**src/rtl/lwe_pkg.sv**
```systemverilog
// rtl/lwe_pkg.sv - shared LWE types and arithmetic helpers
package lwe_pkg;

  typedef enum logic [1:0] {IDLE, ACCUM, EMIT} state_t;

  function automatic int unsigned calc_delta(input int unsigned q, input int unsigned p);
    return q / p;
  endfunction

  // Both operands must already be reduced below q.
  function automatic longint unsigned mod_add_fn(input longint unsigned a,
                                                 input longint unsigned b,
                                                 input longint unsigned q);
    longint unsigned s;
    s = a + b;
    return (s >= q) ? s - q : s;
  endfunction

endpackage

```
**src/rtl/mod_add.sv**
```systemverilog
// rtl/mod_add.sv - combinational a+b mod q for a, b < q
module mod_add
  import lwe_pkg::*;
#(
  parameter int WIDTH   = 21,
  parameter int MODULUS = 1024
) (
  input  logic [WIDTH-1:0] a,
  input  logic [WIDTH-1:0] b,
  output logic [WIDTH-1:0] sum
);

  assign sum = WIDTH'(mod_add_fn(64'(a), 64'(b), 64'(MODULUS)));

endmodule

```
**src/rtl/lwe_encrypt.sv**
```systemverilog
// rtl/lwe_encrypt.sv - LWE encryption: accumulate selected public-key rows, emit ciphertext
module lwe_encrypt
  import lwe_pkg::*;
#(
  parameter int PLAINTEXT_MODULUS  = 64,
  parameter int PLAINTEXT_WIDTH    = 6,
  parameter int CIPHERTEXT_MODULUS = 1024,
  parameter int CIPHERTEXT_WIDTH   = 21,
  parameter int DIMENSION          = 1,
  parameter int BIG_N              = 30
) (
  input  logic                        clk,
  input  logic                        rst_n,
  input  logic                        start,
  input  logic [PLAINTEXT_WIDTH-1:0]  plaintext,
  input  logic [BIG_N-1:0]            rand_bits,
  input  logic                        publickey_valid,
  input  logic [CIPHERTEXT_WIDTH-1:0] publickey_entry,
  output logic                        publickey_ready,
  output logic                        ciphertext_valid,
  output logic [CIPHERTEXT_WIDTH-1:0] ciphertext_entry,
  output logic [DIMENSION:0]          row,
  output logic                        busy,
  output logic                        done
);

  localparam int DELTA = int'(calc_delta(CIPHERTEXT_MODULUS, PLAINTEXT_MODULUS));
  localparam int NE    = DIMENSION + 1;
  localparam int JW    = (DIMENSION > 0) ? $clog2(DIMENSION + 1) : 1;
  localparam int IW    = (BIG_N > 1) ? $clog2(BIG_N) : 1;
  localparam int CW    = CIPHERTEXT_WIDTH;

  state_t            state_q, state_d;
  logic [BIG_N-1:0]  r_q;
  logic [IW-1:0]     i_q;
  logic [JW-1:0]     j_q;
  logic [JW-1:0]     k_q;
  logic [CW-1:0]     acc_q [NE];
  logic [CW-1:0]     sum   [NE];
  logic              beat;
  logic              last_beat;
  logic              last_emit;

  assign beat      = (state_q == ACCUM) && publickey_valid;
  assign last_beat = beat && (i_q == IW'(BIG_N - 1)) && (j_q == JW'(DIMENSION));
  assign last_emit = (state_q == EMIT) && (k_q == JW'(DIMENSION));

  for (genvar g = 0; g < NE; g++) begin : g_acc
    mod_add #(
      .WIDTH   (CW),
      .MODULUS (CIPHERTEXT_MODULUS)
    ) u_mod_add (
      .a   (acc_q[g]),
      .b   (publickey_entry),
      .sum (sum[g])
    );
  end

  always_comb begin
    state_d = state_q;
    case (state_q)
      IDLE:    if (start) state_d = ACCUM;
      ACCUM:   if (last_beat) state_d = EMIT;
      EMIT:    if (last_emit) state_d = IDLE;
      default: state_d = IDLE;
    endcase
  end

  always_ff @(posedge clk or negedge rst_n) begin
    if (!rst_n) begin
      state_q <= IDLE;
      r_q     <= '0;
      i_q     <= '0;
      j_q     <= '0;
      k_q     <= '0;
      for (int e = 0; e < NE; e++) acc_q[e] <= '0;
    end else begin
      state_q <= state_d;
      case (state_q)
        IDLE: begin
          if (start) begin
            r_q      <= rand_bits;
            i_q      <= '0;
            j_q      <= '0;
            k_q      <= '0;
            acc_q[0] <= CW'((32'(plaintext) * DELTA) % CIPHERTEXT_MODULUS);
            for (int e = 1; e < NE; e++) acc_q[e] <= '0;
          end
        end
        ACCUM: begin
          if (beat) begin
            // Only the coefficient currently addressed by j picks up the entry.
            for (int e = 0; e < NE; e++)
              if (r_q[i_q] && (j_q == JW'(e))) acc_q[e] <= sum[e];
            if (j_q == JW'(DIMENSION)) begin
              j_q <= '0;
              i_q <= i_q + 1'b1;
            end else begin
              j_q <= j_q + 1'b1;
            end
          end
        end
        EMIT: k_q <= last_emit ? '0 : k_q + 1'b1;
        default: ;
      endcase
    end
  end

  assign publickey_ready  = (state_q == ACCUM);
  assign busy             = (state_q != IDLE);
  assign ciphertext_valid = (state_q == EMIT);
  assign ciphertext_entry = (state_q == EMIT) ? acc_q[k_q] : '0;
  assign row              = (state_q == EMIT) ? (DIMENSION + 1)'(k_q) : '0;
  assign done             = last_emit;

endmodule

```
**config.mk**
```make
export PLATFORM = asap7
export DESIGN_NAME = lwe_encrypt
export DESIGN_NICKNAME = d
export VERILOG_FILES = /design/src/rtl/lwe_pkg.sv /design/src/rtl/mod_add.sv /design/src/rtl/lwe_encrypt.sv
export SDC_FILE = /design/constraint.sdc
export NUM_CORES = 1
export LEC_CHECK = 0
export BUFFER_PORTS_ARGS = -buffer_cell BUFx2_ASAP7_75t_R
export CAP_MARGIN = 20
export CORE_ASPECT_RATIO = 0.8
export CORE_MARGIN = 0.75
export CORE_UTILIZATION = 40
export CORNER = TC
export CTS_CLUSTER_SIZE = 10
export DETAILED_ROUTE_END_ITERATION = 16
export GPL_TIMING_DRIVEN = 0
export REMOVE_ABC_BUFFERS = 1
export SYNTH_ARGS = -nofsm -noshare
export SYNTH_HDL_FRONTEND = slang
export SYNTH_SLANG_ARGS = --single-unit
```
**constraint.sdc**
```tcl
# times in ps, capacitances in fF
create_clock -name clk -period 420 [get_ports clk]
set_input_delay 21 -clock clk [delete_from_list [all_inputs] [get_ports clk]]
set_output_delay 21 -clock clk [all_outputs]
set_load 0.5 [all_outputs]
```
==> results.toml, run 1 <==
[clocking]
htreeDepth = 3
numCtsBuffers = 9
root_buffer = "BUFx4"
cts_tree = "done"
clockBufferDepth = 2
clk-insertion-delay-late_ps = 68
cts.sinks = 81
cts.clk_slew.worst_paths_ps = 28

[timing]
hold_viol = 0
fin_ws_ps = -58.07
slew_headroom = 0.5260
timing.setup.tns_ps = -1128
slew_violations = 0
min_period_ps = 478.1
fmax_mhz = 2092
tightest_slew_ps = 151.7
setup_viol_count_final = 22
rsz0062_at_grt = "yes"
period_share = 1.138
skew_ps = 6.004

[power]
combPwrFrac = 0.721
swShare = 0.4358
power.share.clock = 0.071
p_int_uw = 1149
p_seq_frac = 0.208
p_per_area_nw_per_um2 = 14840
vdd_drop_max_mv = 3.656
power.net_switching_uw = 887.4
p_leak_uw = 0.1035

[die]
die_area_sq_um = 335.1
fp.dieH_um = 16.52
start_util = 0.4056
dieWidth_um = 20.28
fp-row-count = 55
core_area_sq_um = 278.3
io_pins = 88

[finish]
fillers = 1506
syn_to_final_growth_pct = 21.57
register_area_sq_um = 30.71
final_layout_size_suffix_gt1_frac = 0.4588
multiInputGateArea_sq_um = 75.01
postLayoutCoreUtil = 0.4931
nets = 1212
fin_cells = 1263
antenna_cells = 0

[worst_setup_path]
reg2reg_to = "acc_q[39]"
crit_arrival_ps = 541
required_ps = 483
crit_end = "acc_q[39]"
reg2reg_depth = 14
endpoint_kind = "flop"
reg2reg_slack_ps = -58
path_class = "reg -> reg"
regToRegStartpoint = "acc_q[21]"
path_max_fanout = 5
start_kind = "flop"
setup.worst_path.start = "acc_q[21]"

[global_routing]
grt_pass1_vias = 8306
grt_pass1_wl_mm = 4.317
grt_max_degree = 41
grt_overflow = 0
grt_usage = 0.1020

[synthesis]
async_flop_share = 1.000
synthFlopType = "DFFASRHQNx1"
syn_area_per_cell_sq_um = 0.1297
netlist_instances = 870
synth-seq-cells = 81
synth_warnings = 1
synth.distinct_cells = 50
yosysSeqAreaShare = 0.2721
netlist_area_sq_um = 112.9

[route]
routed_via_density = 7.393
drtIter0Drc = 218
ant_nets = 0
vias = 9337
wl_per_cell_um = 2.206
drcViolationCount = 0
dr.pass1.iters = 4
drt_wl_total_mm = 2.786

[placed_design]
dp.cells = 1112
place.gp.congestion = 0.5787
port_buffers = 86
dp_hpwl_mm = 1.990

[min_path]
hold_class = "in -> reg"

[outcome]
violations = "negative setup slack"
status = "complete, but fails checks"

[flow_run]
maxCapViolCount = 0
[power groups by stage]
| stage | Combinational (uW) | Sequential, uW | Clock [uW] |
|---|---|---|---|
| final | 1470 | 423 | 145 |
| after global routing | 1530 | 430 | 154 |
| after CTS | 1440 | 424 | 147 |
| after detailed placement | 1310 | 448 | 0 |
| after global placement | 1300 | 448 | 0 |
| after floorplan | 1170 | 430 | 0 |
[kinds of logic (layout without fill, tap and decap cells)]
logic type      Yosys count  after routing  synth area share
compound gates          275            278            0.2838
xor+xnor                 88             88            0.1262
fa+ha+maj                19             19           0.02338
buf+inv                 132            331           0.06782
flops                    81             81            0.2721
other cells               2             82         0.0007751
simple gates            273            274            0.2259
[cells in the mapped netlist (3+ instances only)]
library cell / n / area share
AND5x2: 3 / 0.0078
OR4x1: 4 / 0.0036
INVx1: 88 / 0.034
AO221x1: 6 / 0.0078
AO32x1: 12 / 0.012
MAJx2: 17 / 0.020
DFFASRHQNx1: 81 / 0.27
AND4x2: 4 / 0.0041
OR2x2: 15 / 0.012
AO211x2: 3 / 0.0062
XNOR2x1: 9 / 0.014
XOR2x2: 14 / 0.020
NOR2x1: 49 / 0.038
AO21x1: 79 / 0.061
AND3x1: 34 / 0.026
OA21x2: 19 / 0.017
AOI21x1: 17 / 0.018
BUFx3: 7 / 0.0054
BUFx6f: 3 / 0.0039
NAND2x1: 69 / 0.053
OR5x1: 4 / 0.0041
OA211x2: 62 / 0.064
AND4x1: 8 / 0.0072
XNOR2x2: 65 / 0.092
BUFx2: 30 / 0.019
AO22x2: 9 / 0.012
OAI22x1: 15 / 0.019
OAI21x1: 23 / 0.024
AND2x2: 54 / 0.042
NAND3x1: 4 / 0.0057
AO22x1: 14 / 0.016
OR3x1: 19 / 0.015
AOI211x1: 3 / 0.0047
OA222x2: 3 / 0.0047
[layout by cell type (no fill, tap or decap), drive strengths merged]
cell | Yosys | routed
BUF | 43 | 237
INV | 89 | 93
AO21 | 81 | 82
DFFASRHQN | 81 | 81
TIEHI | 1 | 81
XNOR2 | 74 | 74
NAND2 | 69 | 70
OA211 | 62 | 62
AND2 | 56 | 56
NOR2 | 49 | 49
AND3 | 35 | 35
OAI21 | 23 | 23
AO22 | 23 | 23
OA21 | 19 | 20
OR3 | 19 | 19
AOI21 | 17 | 18
MAJ | 17 | 17
OR2 | 15 | 15
OAI22 | 15 | 15
XOR2 | 14 | 14
AO32 | 12 | 12
AND4 | 12 | 12
AO221 | 6 | 6
OR4 | 4 | 4
NAND3 | 4 | 4
OR5 | 4 | 4
AND5 | 4 | 4
OA222 | 3 | 3
AOI211 | 3 | 3
AO211 | 3 | 3
AO31 | 2 | 2
OA31 | 2 | 2
NOR3 | 2 | 2
OA221 | 2 | 2
FA | 2 | 2
AOI22 | 1 | 1
AOI221 | 1 | 1
TIELO | 1 | 1
CKINVDC | 0 | 1
[worst min path at each step]
stage / end / slack, ps / startpoint / cells after the start
detailed placement: r_q[21] / 16 / rst_n / 1
finish: r_q[23] / 4 / rand_bits[23] / 4
global placement: r_q[10] / 46 / rand_bits[10] / 2
floorplan: acc_q[0] / -0.2 / rst_n / 0
global route: r_q[12] / 0.1 / rand_bits[12] / 4
CTS: r_q[19] / 0.1 / rand_bits[19] / 4
[layout make-up]
class                   instances  share of cell area
flip-flops and latches         81              0.2238
clock inverters                 5            0.004994
repair buffers                227              0.1380
tie cells                      82             0.02614
well taps                     110             0.02338
clock buffers                  10            0.007969
multi-input cells             659              0.5467
inverters                      89             0.02901
[worst max-delay path: stages (launching register included)]
cell and delay (ps):
DFFASRHQNx1 66, INVx1 16, AND2x2 23, FAx1 21
INVx1 13, MAJx2 24, MAJx2 30, AO32x1 40
AOI211x1 31, XOR2x2 43, AND5x2 51, BUFx3 25
AND3x1 25, XNOR2x2 35, AO22x2 25
[timing repair]
item | CTS | global route
gates resized for setup | 8 | 1
setup buffers | 38 | 14
pin swaps | 28 | 20
setup endpoints to repair | 50 | 30
cloned | 4 | 0
hold buffers | 80 | 5
endpoints found under the hold margin | 124 | 5
[metal layers]
layer,track usage,vias up,wire (um)
M1,-,3510,-
M2,0.2714,5265,1246
M3,0.1888,503,1243
M4,0.02265,59,247
M5,0.01505,0,48
M6,0,0,0
M7,0,-,0
[registers in the layout (all words and copies together) (netlist names)]
register	flops
j_q	1
r_q	30
acc_q	42
state_q	2
k_q	1
i_q	5
[per-stage QoR]
step | power [uW] | setup slack, ps | hold slack, ps | cell area, sq um
3_3_place_gp | 1752 | -311.2 | 45.67 | 122.1
6_report | 2036 | -58.07 | 3.556 | 137.2
2_1_floorplan | 1600 | -202.4 | -0.1627 | 112.6
5_1_grt | 2118 | -71.77 | 0.1398 | 137.2
4_1_cts | 2009 | -58.78 | 0.1038 | 136.0
3_5_place_dp | 1758 | -262.7 | 15.80 | 124.2
Power figures use the tool's default switching activity.
==> run 2: changes to the inputs <==
--- a/config.mk
+++ b/config.mk
@@ -14,6 +14,7 @@
 export CTS_CLUSTER_SIZE = 10
 export DETAILED_ROUTE_END_ITERATION = 16
 export GPL_TIMING_DRIVEN = 0
+export PLACE_DENSITY = 0.64
 export REMOVE_ABC_BUFFERS = 1
 export SYNTH_ARGS = -nofsm -noshare
 export SYNTH_HDL_FRONTEND = slang
==> run 2 against run 1 <==
Against the previous run: die area did not move; setup slack got worse by 4.4 ps; the run still ends with negative setup slack unresolved; clock skew rose by 0.16 ps; wire length fell by 0.11%; critical path depth fell by 1; register-to-register slack got worse by 4 ps; non-clock buffer count fell by 2; highest routed layer unchanged; clock power rose by 3%; largest power group unchanged; via count rose by 0.82%; combinational power barely moved; utilization fell by 0.19 points.
==> results.toml, run 2 (synthesis gave the netlist of run 1 again) <==
[worst_setup_path]
reg2reg_slack_ps = -62
start_kind = "flop"
endpoint_kind = "flop"
slowest_delay_ps = 64
regToRegStartpoint = "acc_q[21]"
path_max_fanout = 5
worstPathCellList = "INVx1, AND2x2, FAx1, INVx1, MAJx2, MAJx2, AO32x1, AND2x2, OA221x2, AND5x2, AND5x2, AOI21x1, AO22x2"
crit_arrival_ps = 532
slowest_stage = "DFFASRHQNx1"
required_ps = 470
reg2reg_depth = 13
reg2reg_to = "acc_q[41]"
path_class = "reg -> reg"

[die]
start_util = 0.4056
io_pins = 88
core_area_sq_um = 278.3
dieWidth_um = 20.28
die_area_sq_um = 335.1
fp.dieH_um = 16.52
fp-row-count = 55

[route]
vias = 9414
routed_via_density = 7.466
drt_wl_total_mm = 2.783
ant_nets = 0
dr.pass1.iters = 4
drtIter0Drc = 204
wl_per_cell_um = 2.207
drcViolationCount = 0

[global_routing]
grt_pass1_vias = 8127
grt_max_degree = 35
grt_overflow = 0
grt_pass1_wl_mm = 4.259
grt_usage = 0.1011

[finish]
final_layout_size_suffix_gt1_frac = 0.4570
fin_cells = 1261
top_register = "acc_q"
antenna_cells = 0
layout_commonest_cell = "BUFx2"
syn_to_final_growth_pct = 21.10
largest_reg_flops = 42
multiInputGateArea_sq_um = 74.88
final_cell_mix = "BUFx2 (181), INVx1 (85), DFFASRHQNx1 (81), TIEHIx1 (81), AO21x1 (79)"
nets = 1210
top_regs = "acc_q x42, r_q x30, i_q x5"
postLayoutCoreUtil = 0.4912
fillers = 1499
register_area_sq_um = 30.71

[placed_design]
dp_hpwl_mm = 1.985
place.gp.congestion = 0.5841
dp.cells = 1113
port_buffers = 86

[clocking]
clk-insertion-delay-late_ps = 69
root_buffer = "BUFx4"
numCtsBuffers = 9
cts.clk_slew.worst_paths_ps = 30
cts_tree = "done"
htreeDepth = 3
clockBufferDepth = 2
cts.sinks = 81

[flow_run]
maxCapViolCount = 0

[timing]
hold_viol = 0
fmax_mhz = 2073
rsz0062_at_grt = "yes"
skew_ps = 6.164
finalHoldWorstSlack_ps = 3.796
setup_viol_count_final = 22
min_period_ps = 482.5
tightest_slew_ps = 144.0
fin_ws_ps = -62.47
slew_violations = 0
slew_headroom = 0.5501
period_share = 1.149

[min_path]
worstHoldEndpoint = "r_q[1]"
hold_start = "rand_bits[1]"
hold_class = "in -> reg"
hold-path-cell-count = 4

[power]
vdd_drop_max_mv = 4.269
power_uw = 2020
p_per_area_nw_per_um2 = 14780
p_leak_uw = 0.1027

[outcome]
status = "complete, but fails checks"
violations = "negative setup slack"
run 2: cell types whose count changed in the layout (fill, tap and decap cells not counted), moves of 2 or more:
| cell | previous run | this run |
|---|---|---|
| BUFx2 | 169 | 181 |
| BUFx3 | 45 | 30 |
| AND3x1 | 32 | 34 |
| BUFx6f | 8 | 10 |
| BUFx10 | 2 | 4 |
| BUFx16f | 0 | 2 |
| BUFx24 | 2 | 0 |
run 2: per-layer routing:
layer | up-vias | global-route usage | wire length [um]
M7 | - | 0 | 0
M6 | 0 | 0 | 0
M5 | 0 | 0.01592 | 44
M4 | 64 | 0.02417 | 290
M3 | 574 | 0.1871 | 1267
M2 | 5265 | 0.2666 | 1181
M1 | 3511 | - | -
run 2: power breakdown:
group | internal, uW | total [uW] | switching [uW] | leakage [uW]
Sequential | 318 | 420 | 102 | 0.0141
Clock | 57.5 | 149 | 91.4 | 0.00200
Combinational | 759 | 1450 | 693 | 0.0866
Total | 1130 | 2020 | 886 | 0.103
run 2: repair_timing:
action | 4_1_cts | 5_1_grt
resized for setup | 6 | 1
cloned | 4 | 0
endpoints found under the hold margin | 90 | 16
hold buffers | 79 | 16
endpoints found under the setup margin | 50 | 35
setup buffers | 24 | 10
pin swaps | 18 | 15
run 2: worst max-delay path by stage:
stage,startpoint,endpoint,depth (start not counted),slack [ps]
floorplan,state_q[1],acc_q[10],8,-202
global placement,state_q[1],acc_q[10],8,-317
detailed placement,state_q[0],acc_q[13],10,-258
CTS,acc_q[21],acc_q[41],14,-59
global route,acc_q[21],acc_q[41],14,-75
finish,acc_q[21],acc_q[41],13,-62
run 2: layout make-up:
cell class,instances,share of cell area
Tie cell,82,0.02624
Clock buffer,11,0.008748
Sequential cell,81,0.2247
Clock inverter,4,0.004694
Timing Repair Buffer,225,0.1351
Tap cell,110,0.02347
Inverter,89,0.02923
Multi-Input combinational cell,659,0.5479
run 2: worst max-delay path, delay by kind of cell (launching register included):
kind,cells,cell delay [ps]
buf+inv,2,30
fa+ha+maj,3,88
flops,1,64
compound gates,4,150
simple gates,4,127
run 2: stage by stage:
step / area (sq um) / setup slack, ps / TNS [ps]
floorplan: 112.6 / -202.4 / -5870
global placement: 122.1 / -316.9 / -10846
detailed placement: 124.1 / -258.1 / -8196
CTS: 134.6 / -59.15 / -1098
global route: 136.7 / -75.03 / -1495
finish: 136.7 / -62.47 / -1206
==> run 3: changes to the inputs <==
--- a/config.mk
+++ b/config.mk
@@ -14,7 +14,7 @@
 export CTS_CLUSTER_SIZE = 10
 export DETAILED_ROUTE_END_ITERATION = 16
 export GPL_TIMING_DRIVEN = 0
-export PLACE_DENSITY = 0.64
+export PLACE_DENSITY = 0.62
 export REMOVE_ABC_BUFFERS = 1
 export SYNTH_ARGS = -nofsm -noshare
 export SYNTH_HDL_FRONTEND = slang
==> constraint.sdc (replaced) <==
# times in ps, capacitances in fF
create_clock -name clk -period 447 [get_ports clk]
set_input_delay 22.35 -clock clk [delete_from_list [all_inputs] [get_ports clk]]
set_output_delay 22.35 -clock clk [all_outputs]
set_load 0.5 [all_outputs]
==> run 3 against run 2 <==
Against the previous run: the run still ends with negative setup slack unresolved; largest cell class unchanged; non-clock buffer count shrank 18; sequential share of layout area up 0.22 points; cell count shrank 1.3%; setup slack improved by 30 ps; maximum frequency rose by 0.65%.
==> results.toml, run 3 (synthesis gave the netlist of run 1 again) <==
[outcome]
status = "complete, but fails checks"
violations = "negative setup slack"

[clocking]
numCtsBuffers = 9
cts_tree = "done"
clk-insertion-delay-late_ps = 68
root_buffer = "BUFx4"
cts.sinks = 81
cts.clk_slew.worst_paths_ps = 31
htreeDepth = 3
clockBufferDepth = 2

[die]
fp.dieH_um = 16.52
fp-row-count = 55
dieWidth_um = 20.28
die_area_sq_um = 335.1
core_area_sq_um = 278.3
io_pins = 88
start_util = 0.4056

[power]
p_seq_frac = 0.208
p_int_uw = 1074
power.share.clock = 0.079
power.net_switching_uw = 836.1
p_per_area_nw_per_um2 = 14110
combPwrFrac = 0.713
swShare = 0.4376
p_leak_uw = 0.1006
vdd_drop_max_mv = 3.302

[placed_design]
pre_cts_slack_ps = -237.8
place_area_sq_um = 123.9
dp.cells = 1112
dp_hpwl_mm = 1.998
port_buffers = 86
place.gp.congestion = 0.5877

[flow_run]
maxCapViolCount = 0

[timing]
slew_headroom = 0.5383
hold_viol = 0
finalHoldWorstSlack_ps = 3.852
period_share = 1.072
skew_ps = 5.957
rsz0062_at_grt = "yes"
timing.setup.tns_ps = -561.6
fin_ws_ps = -32.35
fmax_mhz = 2086
setup_viol_count_final = 22
tightest_slew_ps = 147.7
slew_violations = 0
min_period_ps = 479.3

[global_routing]
grt_overflow = 0
grt_pass1_vias = 8086
grt_pass1_wl_mm = 4.251
busiest_layer = "M2"
use_m2 = 0.2634
grt_usage = 0.1008
use_m3 = 0.1888
grtUsagem4 = 0.02498
grt_max_degree = 34

[finish]
fin_area_sq_um = 135.4
register_area_sq_um = 30.71
final_layout_size_suffix_gt1_frac = 0.4489
layout_commonest_cell = "BUFx2"
fin_cells = 1244
antenna_cells = 0
final_cell_mix = "BUFx2 (164), INVx1 (87), DFFASRHQNx1 (81), TIEHIx1 (81), AO21x1 (78)"
multiInputGateArea_sq_um = 75.01
top_register = "acc_q"
top_regs = "acc_q x42, r_q x30, i_q x5"
fillers = 1565
largest_reg_flops = 42
nets = 1192
syn_to_final_growth_pct = 19.93

[route]
vias = 9311
drtIter0Drc = 251
dr.pass1.iters = 6
drt_wl_total_mm = 2.782
wl_per_cell_um = 2.236
ant_nets = 0
drcViolationCount = 0
routed_via_density = 7.485

[worst_setup_path]
required_ps = 509
endpoint_kind = "flop"
regToRegStartpoint = "acc_q[21]"
reg2reg_depth = 14
slowest_stage = "DFFASRHQNx1"
worstPathCellList = "INVx1, AND2x2, FAx1, INVx1, MAJx2, MAJx2, AO32x1, BUFx3, AOI21x1, OA221x2, AND5x2, AND5x2, XNOR2x2, AO22x2"
path_max_fanout = 6
reg2reg_to = "acc_q[41]"
slowest_delay_ps = 64
start_kind = "flop"
path_class = "reg -> reg"
reg2reg_slack_ps = -32
crit_arrival_ps = 542

[min_path]
worstHoldEndpoint = "r_q[19]"
hold-path-cell-count = 4
hold_start = "rand_bits[19]"
hold_class = "in -> reg"
run 3: cell types whose count changed in the layout (fill, tap and decap cells not counted), sizes merged:
cell	delta
BUF	-18
INV	+1
run 3: per-stage QoR:
step / utilization / power (uW)
final: 0.4865 / 1911
after global routing: 0.4865 / 1984
after CTS: 0.4828 / 1878
after detailed placement: 0.4452 / 1652
after global placement: 0.4388 / 1645
after floorplan: - / 1503
run 3: power by group through the flow:
| stage | clock (uW) | sequential, uW | combinational [uW] |
|---|---|---|---|
| after global routing | 160 | 404 | 1420 |
| after global placement | 0 | 421 | 1220 |
| after CTS | 154 | 397 | 1330 |
| after detailed placement | 0 | 422 | 1230 |
| after floorplan | 0 | 404 | 1100 |
| final | 151 | 397 | 1360 |
run 3: how the worst max path moves through the flow:
stage | startpoint | end | slack [ps]
after global routing | acc_q[21] | acc_q[41] | -44
after detailed placement | state_q[0] | acc_q[16] | -238
after CTS | acc_q[0] | acc_q[20] | -32
final | acc_q[21] | acc_q[41] | -32
after global placement | state_q[1] | acc_q[10] | -288
after floorplan | state_q[1] | acc_q[10] | -175
run 3: repair_timing:
item	4_1_cts	5_1_grt
cloned	4	0
gates resized for setup	7	1
hold buffers	76	3
endpoints found under the hold margin	90	3
setup endpoints to repair	49	28
setup buffers	24	9
pin swaps	31	21
run 3: routing by layer:
layer	vias up	routed length, um	share of wire
M7	-	0	0
M4	58	268	0.096
M2	5224	1199	0.43
M5	2	47	0.017
M1	3475	-	-
M3	552	1262	0.45
M6	0	3	0.0011
run 3: area by class of cell:
type / instances / share of cell area
repair buffers: 207 / 0.1241
inverters: 89 / 0.02941
clock buffers: 11 / 0.009586
well taps: 110 / 0.02370
flip-flops and latches: 81 / 0.2268
clock inverters: 5 / 0.005709
multi-input cells: 659 / 0.5542
tie cells: 82 / 0.02650
run 3: worst max-delay path, delay by kind of cell (launching register included):
kind | cells | cell delay [ps]
adder cells (fa/ha/maj) | 3 | 93
buffers and inverters | 3 | 56
AND/OR/NAND/NOR | 3 | 116
AO/OA/AOI/OAI | 4 | 103
XOR/XNOR | 1 | 38
flip-flops | 1 | 64
